--- src/rtl/piso_shift_ctrl.sv ---
// Sequencer for a parallel-in/serial-out register: accepts words over valid/ready,
// then issues one load strobe, WIDTH-1 shift strobes and a done pulse, with optional gap.
module piso_shift_ctrl #(
  parameter int unsigned WIDTH        = 4,
  parameter int unsigned CLKS_PER_BIT = 4,
  parameter int unsigned GAP_BITS     = 1
) (
  input  logic             clk,
  input  logic             reset,
  input  logic             in_valid,
  input  logic [WIDTH-1:0] in_data,
  output logic             in_ready,
  input  logic             abort,
  output logic [WIDTH-1:0] piso_d,
  output logic             piso_load,
  output logic             piso_shift,
  output logic             busy,
  output logic             done
);

  localparam int unsigned CLK_LAST   = CLKS_PER_BIT - 1;
  localparam int unsigned CW         = (CLKS_PER_BIT > 1) ? $clog2(CLKS_PER_BIT) : 1;
  localparam int unsigned BIT_LAST   = WIDTH - 1;
  localparam int unsigned BW         = (WIDTH > 1) ? $clog2(WIDTH) : 1;
  localparam int unsigned GAP_CYCLES = GAP_BITS * CLKS_PER_BIT;
  localparam int unsigned GAP_LAST   = (GAP_CYCLES > 0) ? GAP_CYCLES - 1 : 0;
  localparam int unsigned GW         = (GAP_CYCLES > 1) ? $clog2(GAP_CYCLES) : 1;

  if (WIDTH < 2) begin : g_bad_width
    $error("piso_shift_ctrl: WIDTH must be >= 2");
  end
  if (CLKS_PER_BIT < 1) begin : g_bad_cpb
    $error("piso_shift_ctrl: CLKS_PER_BIT must be >= 1");
  end

  typedef enum logic [1:0] {
    IDLE  = 2'd0,
    LOAD  = 2'd1,
    SHIFT = 2'd2,
    GAP   = 2'd3
  } state_t;

  state_t          state, state_nxt;
  logic [CW-1:0]   clk_cnt, clk_cnt_nxt;
  logic [BW-1:0]   bit_cnt, bit_cnt_nxt;
  logic [GW-1:0]   gap_cnt, gap_cnt_nxt;
  logic [WIDTH-1:0] piso_d_nxt;

  logic accept;
  logic bit_end;
  logic last_bit;
  logic gap_end;

  logic in_ready_nxt;
  logic busy_nxt;
  logic load_nxt;
  logic shift_nxt;
  logic done_nxt;

  assign accept   = in_valid & in_ready & ~abort;
  assign bit_end  = (clk_cnt == CW'(CLK_LAST));
  assign last_bit = (bit_cnt == BW'(BIT_LAST));
  assign gap_end  = (gap_cnt == GW'(GAP_LAST));

  // State, counters and registered outputs
  always_ff @(posedge clk) begin
    if (!reset) begin
      state      <= IDLE;
      clk_cnt    <= '0;
      bit_cnt    <= '0;
      gap_cnt    <= '0;
      piso_d     <= '0;
      in_ready   <= 1'b0;
      busy       <= 1'b0;
      piso_load  <= 1'b0;
      piso_shift <= 1'b0;
      done       <= 1'b0;
    end else begin
      state      <= state_nxt;
      clk_cnt    <= clk_cnt_nxt;
      bit_cnt    <= bit_cnt_nxt;
      gap_cnt    <= gap_cnt_nxt;
      piso_d     <= piso_d_nxt;
      in_ready   <= in_ready_nxt;
      busy       <= busy_nxt;
      piso_load  <= load_nxt;
      piso_shift <= shift_nxt;
      done       <= done_nxt;
    end
  end

  // Next-state and counter sequencing
  always_comb begin
    state_nxt   = state;
    clk_cnt_nxt = clk_cnt;
    bit_cnt_nxt = bit_cnt;
    gap_cnt_nxt = gap_cnt;
    piso_d_nxt  = piso_d;
    unique case (state)
      IDLE: begin
        if (accept) begin
          piso_d_nxt = in_data;
          state_nxt  = LOAD;
        end
      end
      LOAD: begin
        clk_cnt_nxt = '0;
        bit_cnt_nxt = '0;
        state_nxt   = abort ? IDLE : SHIFT;
      end
      SHIFT: begin
        if (abort) begin
          state_nxt = IDLE;
        end else if (bit_end) begin
          clk_cnt_nxt = '0;
          if (last_bit) begin
            gap_cnt_nxt = '0;
            state_nxt   = (GAP_CYCLES > 0) ? GAP : IDLE;
          end else begin
            bit_cnt_nxt = bit_cnt + BW'(1);
          end
        end else begin
          clk_cnt_nxt = clk_cnt + CW'(1);
        end
      end
      GAP: begin
        if (abort || gap_end) begin
          state_nxt = IDLE;
        end else begin
          gap_cnt_nxt = gap_cnt + GW'(1);
        end
      end
      default: state_nxt = IDLE;
    endcase
  end

  // Output decode of the upcoming state so the registered strobes line up with it
  always_comb begin
    in_ready_nxt = 1'b0;
    busy_nxt     = 1'b0;
    load_nxt     = 1'b0;
    shift_nxt    = 1'b0;
    done_nxt     = 1'b0;
    unique case (state_nxt)
      IDLE: in_ready_nxt = 1'b1;
      LOAD: begin
        busy_nxt = 1'b1;
        load_nxt = 1'b1;
      end
      SHIFT: begin
        busy_nxt = 1'b1;
        if (clk_cnt_nxt == CW'(CLK_LAST)) begin
          if (bit_cnt_nxt == BW'(BIT_LAST)) begin
            done_nxt = 1'b1;
          end else begin
            shift_nxt = 1'b1;
          end
        end
      end
      GAP:     busy_nxt = 1'b1;
      default: in_ready_nxt = 1'b0;
    endcase
  end

endmodule
--- config.mk ---
export PLATFORM = ihp-sg13g2
export DESIGN_NAME = piso_shift_ctrl
export DESIGN_NICKNAME = d
export VERILOG_FILES = /design/src/rtl/piso_shift_ctrl.sv
export SDC_FILE = /design/constraint.sdc
export NUM_CORES = 1
export LEC_CHECK = 0
export BUFFER_PORTS_ARGS = -buffer_cell sg13g2_buf_2
export CORE_AREA = 18 18 81 84
export CTS_CLUSTER_DIAMETER = 60
export DETAILED_ROUTE_END_ITERATION = 8
export DIE_AREA = 0 0 99 102
export MAX_ROUTING_LAYER = Metal4
export PLACE_DENSITY = 0.59
export SLEW_MARGIN = 20
export SYNTH_ARGS = -nofsm -noshare
export SYNTH_HDL_FRONTEND = slang
export SYNTH_SLANG_ARGS = --single-unit
--- constraint.sdc ---
create_clock -name clk -period 1.6 [get_ports clk]
set_input_delay 0.24 -clock clk [delete_from_list [all_inputs] [get_ports clk]]
set_output_delay 0.24 -clock clk [all_outputs]
set_load 0.02 [all_outputs]
==> summary.txt, run 1 <==
Worst setup path
  – RR Endpoint: done
  – Crit path buffers/inverters: 1
  – Worst-path maximum fanout: 7
  – R2r setup slk: ~480 ps
  – CP required: between 1500 and 2000 ps
  – Setup Crit Path Kind: register to register
  – CP Launch Type: register
  – Largest delay share family, worst path: simple AND/OR/NAND/NOR gates
  – CP Data Arrival Time: about 1200 ps
  – Worst setup EP type: register
  – Crit-path cells: buf_1 -> and3_2 -> and4_2 -> or4_1 -> nor4_2
  – Critical R2R Launch: state[1]
  – Slowest CP cell: dfrbpq_1
  – Max stage delay on crit path: approximately 240 ps
  – Path depth of the worst reg2reg path: 5

Die
  – Num rows: 17
  – Die width: roughly 99 µm
  – Tapcell Cnt: 0
  – Io pins: 17
  – Die ar.: between 10,000 and 15,000 µm²
  – Die H: a little over 100 µm
  – Initial Util: 0.377
  – Core area: 4010 µm²

Yosys
  – Synthesized area: between 1500 and 2000 µm²
  – Sequential share of the synthesized area: 0.550
  – Avg Inst Size Synth: about 18 µm²
  – #FFs+latches synth: 17
  – Synth warnings: 1
  – Synth area leaders: dfrbpq_1 55%, a21oi_1 5.4%, nand2b_1 4.2%
  – Post-synth top area share: 0.550
  – Synthesized instance count: 86
  – Top cell type by total area after synthesis: dfrbpq_1
  – Post-synth cell types: 26

CTS
  – Root Driver: buf_2
  – CTS Buf Count: 5
  – Clk slew on worst S/H paths: ~60 ps
  – Cts repair resizes: 0
  – Later-pin clock latency in the skew report: between 150 and 200 ps
  – Post-CTS Hold Fix Bufs: 0
  – Setup bufs post-CTS: 0
  – CTS HTree Levels: 2
  – TritonCTS clock tree: done
  – Clock tree sinks: 17
  – Clock Tree Buf Depth: 2

Timing
  – Max-fanout violation count: 0
  – Fmax: ~890 MHz
  – Clock period minus final worst setup slack: approximately 1100 ps
  – RSZ-0062 raised after global routing: no
  – Slew headroom: 0.917
  – Clk_skew: 6.72 ps
  – Fin crit share: 0.700
  – Final count of pins violating max slew: 0
  – Setup_tns: 0 ps
  – Final Hold Vio Count: 0
  – Worst Tran Pin Value: between 200 and 250 ps
  – # setup viols final: 0

Layout
  – Post-layout net count: 135
  – Share of layout cells above drive strength 1: 0.203
  – Most frequent cells in the layout: 21 x buf_2, 17 x dfrbpq_1, 17 x tiehi
  – Layout area overhead: 20.1%
  – Non-filler instance count after layout: around 130
  – Ant diodes: 0
  – Final Cell Area: 1820 µm²
  – Util after Layout: 0.453
  – Most common cell after layout, fill and taps aside: buf_2

Power
  – P per Cell Area: 433 nW/µm²
  – Reg power frac: 0.740
  – Clk network pwr share: 0.210
  – Peak VDD IR: roughly 0.0035 V
  – Psw: about 0.00012 W
  – Gate power share: 0.049
  – Switching part of the total: 0.157
  – P_int: around 0.00066 W
  – P_leak: 140 nW

Route
  – Via Count: about 680
  – Vias per inst: 5.30
  – Final ANT Viol Nets: 0
  – Metal3 wire len: between 1 and 1.5 mm
  – Metal4 routed WL: around 57 µm
  – Drt pass-1 iters: 4
  – DR iter-0 viols: 49
  – Residual DRC: 0
  – Metal2 wire length: 1.26 mm
  – Wire length per cell: 18.9 µm
  – Post-Route WL: about 2.4 mm

GRT
  – Overflow after GRT: 0
  – GR Util All Layers: 0.0517
  – First-pass GRT wire length: just under 4 mm
  – Initial antenna violation count: 0
  – Grt Metal3 use: 0.0624
  – Metal4 Track Usage GR: 0
  – Most used routing layer: Metal2
  – Largest net degree at the start of global routing: 9
  – Metal2 Use GR: 0.0898
  – Vias in the first global route: between 700 and 800

Placement
  – Final GP Congestion: just under 0.6
  – Port buffer count: 16
  – Dpl cell area: 1760 µm²
  – Cell Count Post-Placement: 120
  – DPL Wire Length: 1.89 mm

Run status
  – Status: finished, final reports clean

Run
  – Max_cap viols: 0

Hold path
  – WHS Path Cells: 3
  – WHS Endpoint: piso_d[2]
  – Hold Startpoint: in_data[2]
  – Worst Hold Class: input port to register
[state kept, by name, indices dropped and copies added, names as in the netlist]
register,flops
piso_d,4
bit_cnt,2
clk_cnt,2
gap_cnt,2
state,2
busy,1
done,1
in_ready,1
piso_load,1
piso_shift,1
[power by group through the flow]
| stage | sequential (W) | clock (W) | combinational [W] |
|---|---|---|---|
| 2_1_floorplan | 0.000596 | 0 | 0.0000207 |
| 3_3_place_gp | 0.000592 | 0 | 0.0000384 |
| 3_5_place_dp | 0.000592 | 0 | 0.0000387 |
| 4_1_cts | 0.000582 | 0.000172 | 0.0000389 |
| 5_1_grt | 0.000582 | 0.000193 | 0.0000433 |
| 6_report | 0.000583 | 0.000166 | 0.0000389 |
[worst max-delay path by stage]
stage / end / slack, ps / start / depth (start not counted)
global placement: piso_d[0] / 500 / abort / 6
detailed placement: piso_d[2] / 470 / abort / 6
finish: done / 480 / state[1] / 5
global route: done / 430 / state[1] / 5
CTS: done / 480 / state[1] / 5
floorplan: done / 680 / state[0] / 4
[cell type report]
| type | count | area [µm²] |
|---|---|---|
| tie cells | 17 | 123 |
| repair buffers | 20 | 174 |
| fillers | 256 | 2190 |
| inverters | 5 | 27.2 |
| clock inverters | 3 | 16.3 |
| clock buffers | 5 | 45.4 |
| flip-flops and latches | 17 | 833 |
| multi-input cells | 61 | 599 |
[cells by family (layout without fill, tap and decap cells)]
kind of cell | Yosys count | in the layout | synth area share
buffers and inverters | 7 | 33 | 0.0492
flip-flops | 17 | 17 | 0.550
AO/OA/AOI/OAI | 17 | 17 | 0.113
other | 1 | 17 | 0.00480
AND/OR/NAND/NOR | 44 | 44 | 0.283
[worst register-to-register path, stage by stage, from the launching register on]
cell and delay (ps):
dfrbpq_1 240, buf_1 130, and3_2 120, and4_2 130
or4_1 240, nor4_2 130
[routing by layer]
layer / vias to the layer above / part of all wire
Metal1: 373 / -
Metal2: 293 / 0.52
Metal3: 13 / 0.45
Metal4: 0 / 0.024
Metal5: - / 0
[per-stage QoR]
stage | hold slack (ps) | total power, W | setup WS [ps]
finish | 212 | 0.000788 | 479
global route | 187 | 0.000818 | 427
CTS | 207 | 0.000793 | 481
detailed placement | 300 | 0.000631 | 473
global placement | 292 | 0.000631 | 500
floorplan | 284 | 0.000616 | 678
[cell usage after synthesis]
cell / count
inv_1: 5
tiehi: 1
nand3b_1: 2
nor4_2: 1
a21oi_2: 1
a21o_1: 2
nor3_1: 4
or4_1: 1
nor2_1: 6
dfrbpq_1: 17
nand3_1: 1
nor4_1: 1
and2_1: 4
and3_2: 1
and4_2: 1
a22oi_1: 2
a21oi_1: 9
o21ai_1: 3
nand2b_1: 7
and4_1: 2
nor2b_1: 3
or2_1: 1
buf_8: 2
nand2_1: 7
nor2_2: 1
nand4_1: 1
No activity file was read; power rests on OpenSTA's default activity.
==> inputs of run 2 (changes only) <==
==> constraint.sdc (replaced) <==
create_clock -name clk -period 1.1 [get_ports clk]
set_input_delay 0.165 -clock clk [delete_from_list [all_inputs] [get_ports clk]]
set_output_delay 0.165 -clock clk [all_outputs]
set_load 0.02 [all_outputs]
==> summary.txt, run 2 (synthesis results as in run 1) <==
Timing
  – Clock period minus final worst setup slack: 1010 ps (-109 ps)
  – Hold_ws: 140 ps (-71.8 ps)
  – Slew headroom: 0.926 (+0.00913)
  – Final count of pins violating max slew: 0 (unchanged)
  – Worst Tran Pin Value: 186 ps (-22.9 ps)
  – Clk_skew: 1.95 ps (-4.77 ps)
  – Final Hold Vio Count: 0 (unchanged)
  – Fin crit share: 0.920 (+0.219)
  – Fmax: 988 MHz (+11%)
  – # setup viols final: 0 (unchanged)
  – Max-fanout violation count: 0 (unchanged)

Route
  – Post-Route WL: 2.51 mm (+3.9%)
  – DR iter-0 viols: 52 (+6.1%)
  – Via Count: 693 (+2.1%)
  – Metal4 routed WL: 38 µm (-33%)
  – Vias per inst: 5.25 (-1.0%)
  – Metal2 wire length: 1.38 mm (+9.0%)
  – Drt pass-1 iters: 4 (unchanged)
  – Metal3 wire len: 1.09 mm (-0.18%)
  – Final ANT Viol Nets: 0 (unchanged)
  – Wire length per cell: 19.0 µm (+0.71%)
  – Residual DRC: 0 (unchanged)

Layout
  – Ant diodes: 0 (unchanged)
  – Filler cells: 263 (+2.7%)
  – Multi-input logic area: 599 µm² (unchanged)
  – Largest Register: piso_d
  – FF+latch area: 833 µm² (unchanged)
  – Non-filler instance count after layout: 132 (+3.1%)
  – Layout area overhead: 22.2%
  – Number of flip-flops in the largest register: 4 (unchanged)
  – Most common cell after layout, fill and taps aside: buf_2
  – Most frequent cells in the layout: 22 x buf_2, 17 x dfrbpq_1, 17 x tiehi
  – Share of layout cells above drive strength 1: 0.205 (+0.00142)
  – Post-layout net count: 139 (+3.0%)

GRT
  – GR Util All Layers: 0.0539 (+0.00216)
  – Overflow after GRT: 0 (unchanged)
  – Initial antenna violation count: 0 (unchanged)
  – First-pass GRT wire length: 4.14 mm (+5.1%)
  – Vias in the first global route: 729 (+3.4%)
  – Largest net degree at the start of global routing: 9 (unchanged)

Die
  – Num rows: 17 (unchanged)
  – Core area: 4010 µm² (unchanged)
  – Die width: 99 µm (unchanged)
  – Tapcell Cnt: 0 (unchanged)
  – Io pins: 17 (unchanged)
  – Die H: 102 µm (unchanged)
  – Die ar.: 10,100 µm² (unchanged)
  – Initial Util: 0.377 (unchanged)

Worst setup path
  – Setup Crit Path Kind: register to register
  – Path depth of the worst reg2reg path: 5 (unchanged)
  – RR Endpoint: piso_d[0]
  – Critical R2R Launch: state[0]
  – CP Launch Type: register
  – Worst-path maximum fanout: 8 (+1)
  – CP Data Arrival Time: 1090 ps (-80 ps)
  – CP required: 1170 ps (-480 ps)
  – R2r setup slk: 90 ps (-390 ps)
  – Worst setup EP type: register

Power
  – Peak VDD IR: 0.00481 V (+36%)
  – Final Power: 0.00115 W (+47%)
  – P_leak: 138 nW (-1.6%)
  – P per Cell Area: 624 nW/µm² (+44%)

Hold path
  – Worst Hold Class: input port to register
  – Hold Startpoint: in_data[1]
  – WHS Path Cells: 3 (unchanged)
  – WHS Endpoint: piso_d[1]

CTS
  – Clock Tree Buf Depth: 2 (unchanged)
  – Later-pin clock latency in the skew report: 190 ps (about the same)
  – CTS Buf Count: 5 (unchanged)
  – TritonCTS clock tree: done
  – Root Driver: buf_2
  – Cts repair resizes: 0 (unchanged)
  – Clk slew on worst S/H paths: 50 ps (about the same)
  – Clock tree sinks: 17 (unchanged)
  – CTS HTree Levels: 2 (unchanged)

Placement
  – Final GP Congestion: 0.587 (about the same)
  – Port buffer count: 16 (unchanged)
  – Cell Count Post-Placement: 120 (unchanged)
  – DPL Wire Length: 1.91 mm (+1.3%)

Run status
  – Status: finished, final reports clean

Run
  – Max_cap viols: 0 (unchanged)
## run 2: area by class of cell
class | count | area share
tie | 17 | 0.0667
clock buffer | 5 | 0.0245
clock inverter | 3 | 0.00883
sequential | 17 | 0.450
timing repair buffer | 24 | 0.111
multi-input combinational | 61 | 0.324
inverter | 5 | 0.0147
## run 2: metrics by stage
stage | cell area [µm²] | utilization | setup slack (ps) | setup TNS (ps)
after floorplan | 1630 | - | 178 | 0
final | 1850 | 0.461 | 88.2 | 0
after global placement | 1760 | 0.438 | 85.9 | 0
after CTS | 1820 | 0.454 | 57.4 | 0
after detailed placement | 1760 | 0.438 | 63.8 | 0
after global routing | 1850 | 0.461 | -9.51 | -15.0
## run 2: metal layers
metal,GRT usage,vias to the layer above,share of wire
Metal4,0,0,0.015
Metal2,0.0950,298,0.55
Metal1,-,385,-
Metal3,0.0639,10,0.43
Metal5,-,-,0
## run 2: worst max path at each step
stage	start	to	depth (start not counted)
after floorplan	state[0]	done	4
after global placement	abort	piso_d[0]	6
after detailed placement	abort	piso_d[0]	6
after CTS	state[0]	piso_d[0]	5
after global routing	state[0]	piso_d[2]	5
final	state[0]	piso_d[0]	5
## run 2: power by group
group | total [W] | internal, W | switching [W]
logic | 0.0000613 | 0.0000261 | 0.0000352
registers | 0.000848 | 0.000844 | 0.00000426
clock network | 0.000245 | 0.0000984 | 0.000146
## run 2: critical path: stages (launching register included)
cell      delay (ps)
dfrbpq_1         250
nor2_2           140
and4_1           230
buf_2            130
nand2b_1          80
a21oi_1           60
## run 2: what timing repair did
item,CTS,global route
hold buffers,0,0
setup buffers,0,4
endpoints found under the setup margin,0,5
==> inputs of run 3 (changes only) <==
--- a/config.mk
+++ b/config.mk
@@ -5,7 +5,7 @@
 export SDC_FILE = /design/constraint.sdc
 export NUM_CORES = 1
 export LEC_CHECK = 0
-export BUFFER_PORTS_ARGS = -buffer_cell sg13g2_buf_2
+export BUFFER_PORTS_ARGS = -buffer_cell sg13g2_buf_4
 export CORE_AREA = 18 18 81 84
 export CTS_CLUSTER_DIAMETER = 60
 export DETAILED_ROUTE_END_ITERATION = 8
==> constraint.sdc (replaced) <==
create_clock -name clk -period 1.02 [get_ports clk]
set_input_delay 0.153 -clock clk [delete_from_list [all_inputs] [get_ports clk]]
set_output_delay 0.153 -clock clk [all_outputs]
set_load 0.02 [all_outputs]
==> summary.txt, run 3 (synthesis results as in run 1) <==
Die
  – Die width: 99 µm (unchanged)
  – Tapcell Cnt: 0 (unchanged)
  – Initial Util: 0.377 (unchanged)
  – Io pins: 17 (unchanged)
  – Core area: 4010 µm² (unchanged)
  – Num rows: 17 (unchanged)
  – Die ar.: 10,100 µm² (unchanged)
  – Die H: 102 µm (unchanged)

Worst setup path
  – CP Launch Type: register
  – Setup Crit Path Kind: register to register
  – CP Data Arrival Time: 1010 ps (-80 ps)
  – Worst-path maximum fanout: 7 (-1)
  – RR Endpoint: done
  – Worst setup EP type: register
  – Critical R2R Launch: state[1]
  – R2r setup slk: 60 ps (-30 ps)
  – Path depth of the worst reg2reg path: 4 (-1)
  – CP required: 1080 ps (-90 ps)

Hold path
  – Hold Startpoint: reset
  – WHS Path Cells: 2 (-1)
  – Worst Hold Class: input port to register
  – WHS Endpoint: clk_cnt[1]

Layout
  – Most frequent cells in the layout: 17 x tiehi, 16 x dfrbpq_1, 16 x buf_4
  – Final Cell Area: 1950 µm² (+5.5%)
  – Number of flip-flops in the largest register: 4 (unchanged)
  – Layout area overhead: 28.9%
  – Non-filler instance count after layout: 130 (-1.5%)
  – Largest Register: piso_d
  – Ant diodes: 0 (unchanged)
  – Post-layout net count: 137 (-1.4%)
  – Most common cell after layout, fill and taps aside: tiehi
  – Share of layout cells above drive strength 1: 0.231 (+0.0262)

CTS
  – Post-CTS Hold Fix Bufs: 0 (unchanged)
  – Root Driver: buf_2
  – TritonCTS clock tree: done
  – Clock Tree Buf Depth: 2 (unchanged)
  – Clock tree sinks: 17 (unchanged)
  – Later-pin clock latency in the skew report: 190 ps (about the same)
  – CTS HTree Levels: 2 (unchanged)
  – Clk slew on worst S/H paths: 60 ps (about the same)
  – CTS Buf Count: 5 (unchanged)

Power
  – P per Cell Area: 644 nW/µm² (+3.2%)
  – Peak VDD IR: 0.00427 V (-11%)
  – P_leak: 135 nW (-1.9%)

Placement
  – Cell Count Post-Placement: 122 (+1.7%)
  – Dpl cell area: 1870 µm² (+6.6%)
  – DPL Wire Length: 2.01 mm (+5.1%)
  – Port buffer count: 16 (unchanged)
  – Final GP Congestion: 0.590 (+0.48%)

GRT
  – Vias in the first global route: 727 (-0.27%)
  – Overflow after GRT: 0 (unchanged)
  – Initial antenna violation count: 0 (unchanged)
  – First-pass GRT wire length: 4.33 mm (+4.5%)
  – GR Util All Layers: 0.0567 (+0.00288)
  – Largest net degree at the start of global routing: 9 (unchanged)

Route
  – DR iter-0 viols: 59 (+13%)
  – Final ANT Viol Nets: 0 (unchanged)
  – Metal4 routed WL: 41 µm (+7.9%)
  – Metal2 wire length: 1.47 mm (+6.3%)
  – Wire length per cell: 20.2 µm (+6.4%)
  – Via Count: 699 (+0.87%)
  – Vias per inst: 5.38 (+2.4%)
  – Residual DRC: 0 (unchanged)
  – Drt pass-1 iters: 4 (unchanged)
  – Metal3 wire len: 1.12 mm (+2.8%)
  – Post-Route WL: 2.63 mm (+4.8%)

Timing
  – # setup viols final: 0 (unchanged)
  – Setup_tns: 0 ps (unchanged)
  – Fmax: 1040 MHz (+5.7%)
  – Clock period minus final worst setup slack: 958 ps (-54.2 ps)
  – RSZ-0062 raised after global routing: no
  – Fin crit share: 0.939 (+0.0190)
  – Max-fanout violation count: 0 (unchanged)
  – Final count of pins violating max slew: 0 (unchanged)
  – Hold_ws: 128 ps (-12.7 ps)
  – Final Hold Vio Count: 0 (unchanged)
  – Worst Tran Pin Value: 180 ps (-6.66 ps)
  – Clk_skew: 3.14 ps (+1.19 ps)
  – Slew headroom: 0.928 (+0.00265)

Run status
  – Status: finished, final reports clean

Run
  – Max_cap viols: 0 (unchanged)
==> run 3: power by group <==
part / internal (W) / switching, W / total [W]
Clock: 0.000106 / 0.000157 / 0.000263
Sequential: 0.000910 / 0.00000428 / 0.000914
Combinational: 0.0000390 / 0.0000392 / 0.0000782
==> run 3: cell type report <==
cell class	instances	area, µm²
Tie cell	17	123
Sequential cell	17	835
Inverter	5	27.2
Multi-Input combinational cell	61	610
Clock inverter	3	16.3
Clock buffer	5	45.4
Fill cell	253	2060
Timing Repair Buffer	22	294
==> run 3: how the worst max path moves through the flow <==
stage / start / endpoint / slack, ps / depth (start not counted)
after global routing: state[0] / piso_d[2] / 4 / 5
after CTS: state[0] / in_ready / 10 / 5
after global placement: state[0] / in_ready / 30 / 5
final: state[1] / done / 60 / 4
after floorplan: state[0] / done / 100 / 4
after detailed placement: state[0] / in_ready / 40 / 5
==> run 3: metal layers <==
layer / up-vias / GRT usage / part of all wire
Metal5: - / - / 0
Metal1: 376 / - / -
Metal4: 0 / 0.000470 / 0.016
Metal2: 313 / 0.107 / 0.56
Metal3: 10 / 0.0617 / 0.43
==> run 3: through the flow <==
stage          utilization  worst slack [ps]  power (W)
2_1_floorplan            -              97.9   0.000967
3_3_place_gp         0.467              26.8    0.00100
3_5_place_dp         0.467              41.8    0.00101
4_1_cts              0.483              14.5    0.00127
5_1_grt              0.486              4.40    0.00131
6_report             0.486              62.4    0.00126
==> run 3: timing repair <==
item	4_1_cts	5_1_grt
setup buffers	0	0
hold endpoints to repair	0	0
gates resized for setup	0	3
endpoints found under the setup margin	0	3
==> run 3: critical path, cell delays in order, from the launching register on <==
cell and delay (ps):
dfrbpq_2 220, and3_2 120, and4_2 130, or4_1 230, nor4_2 130
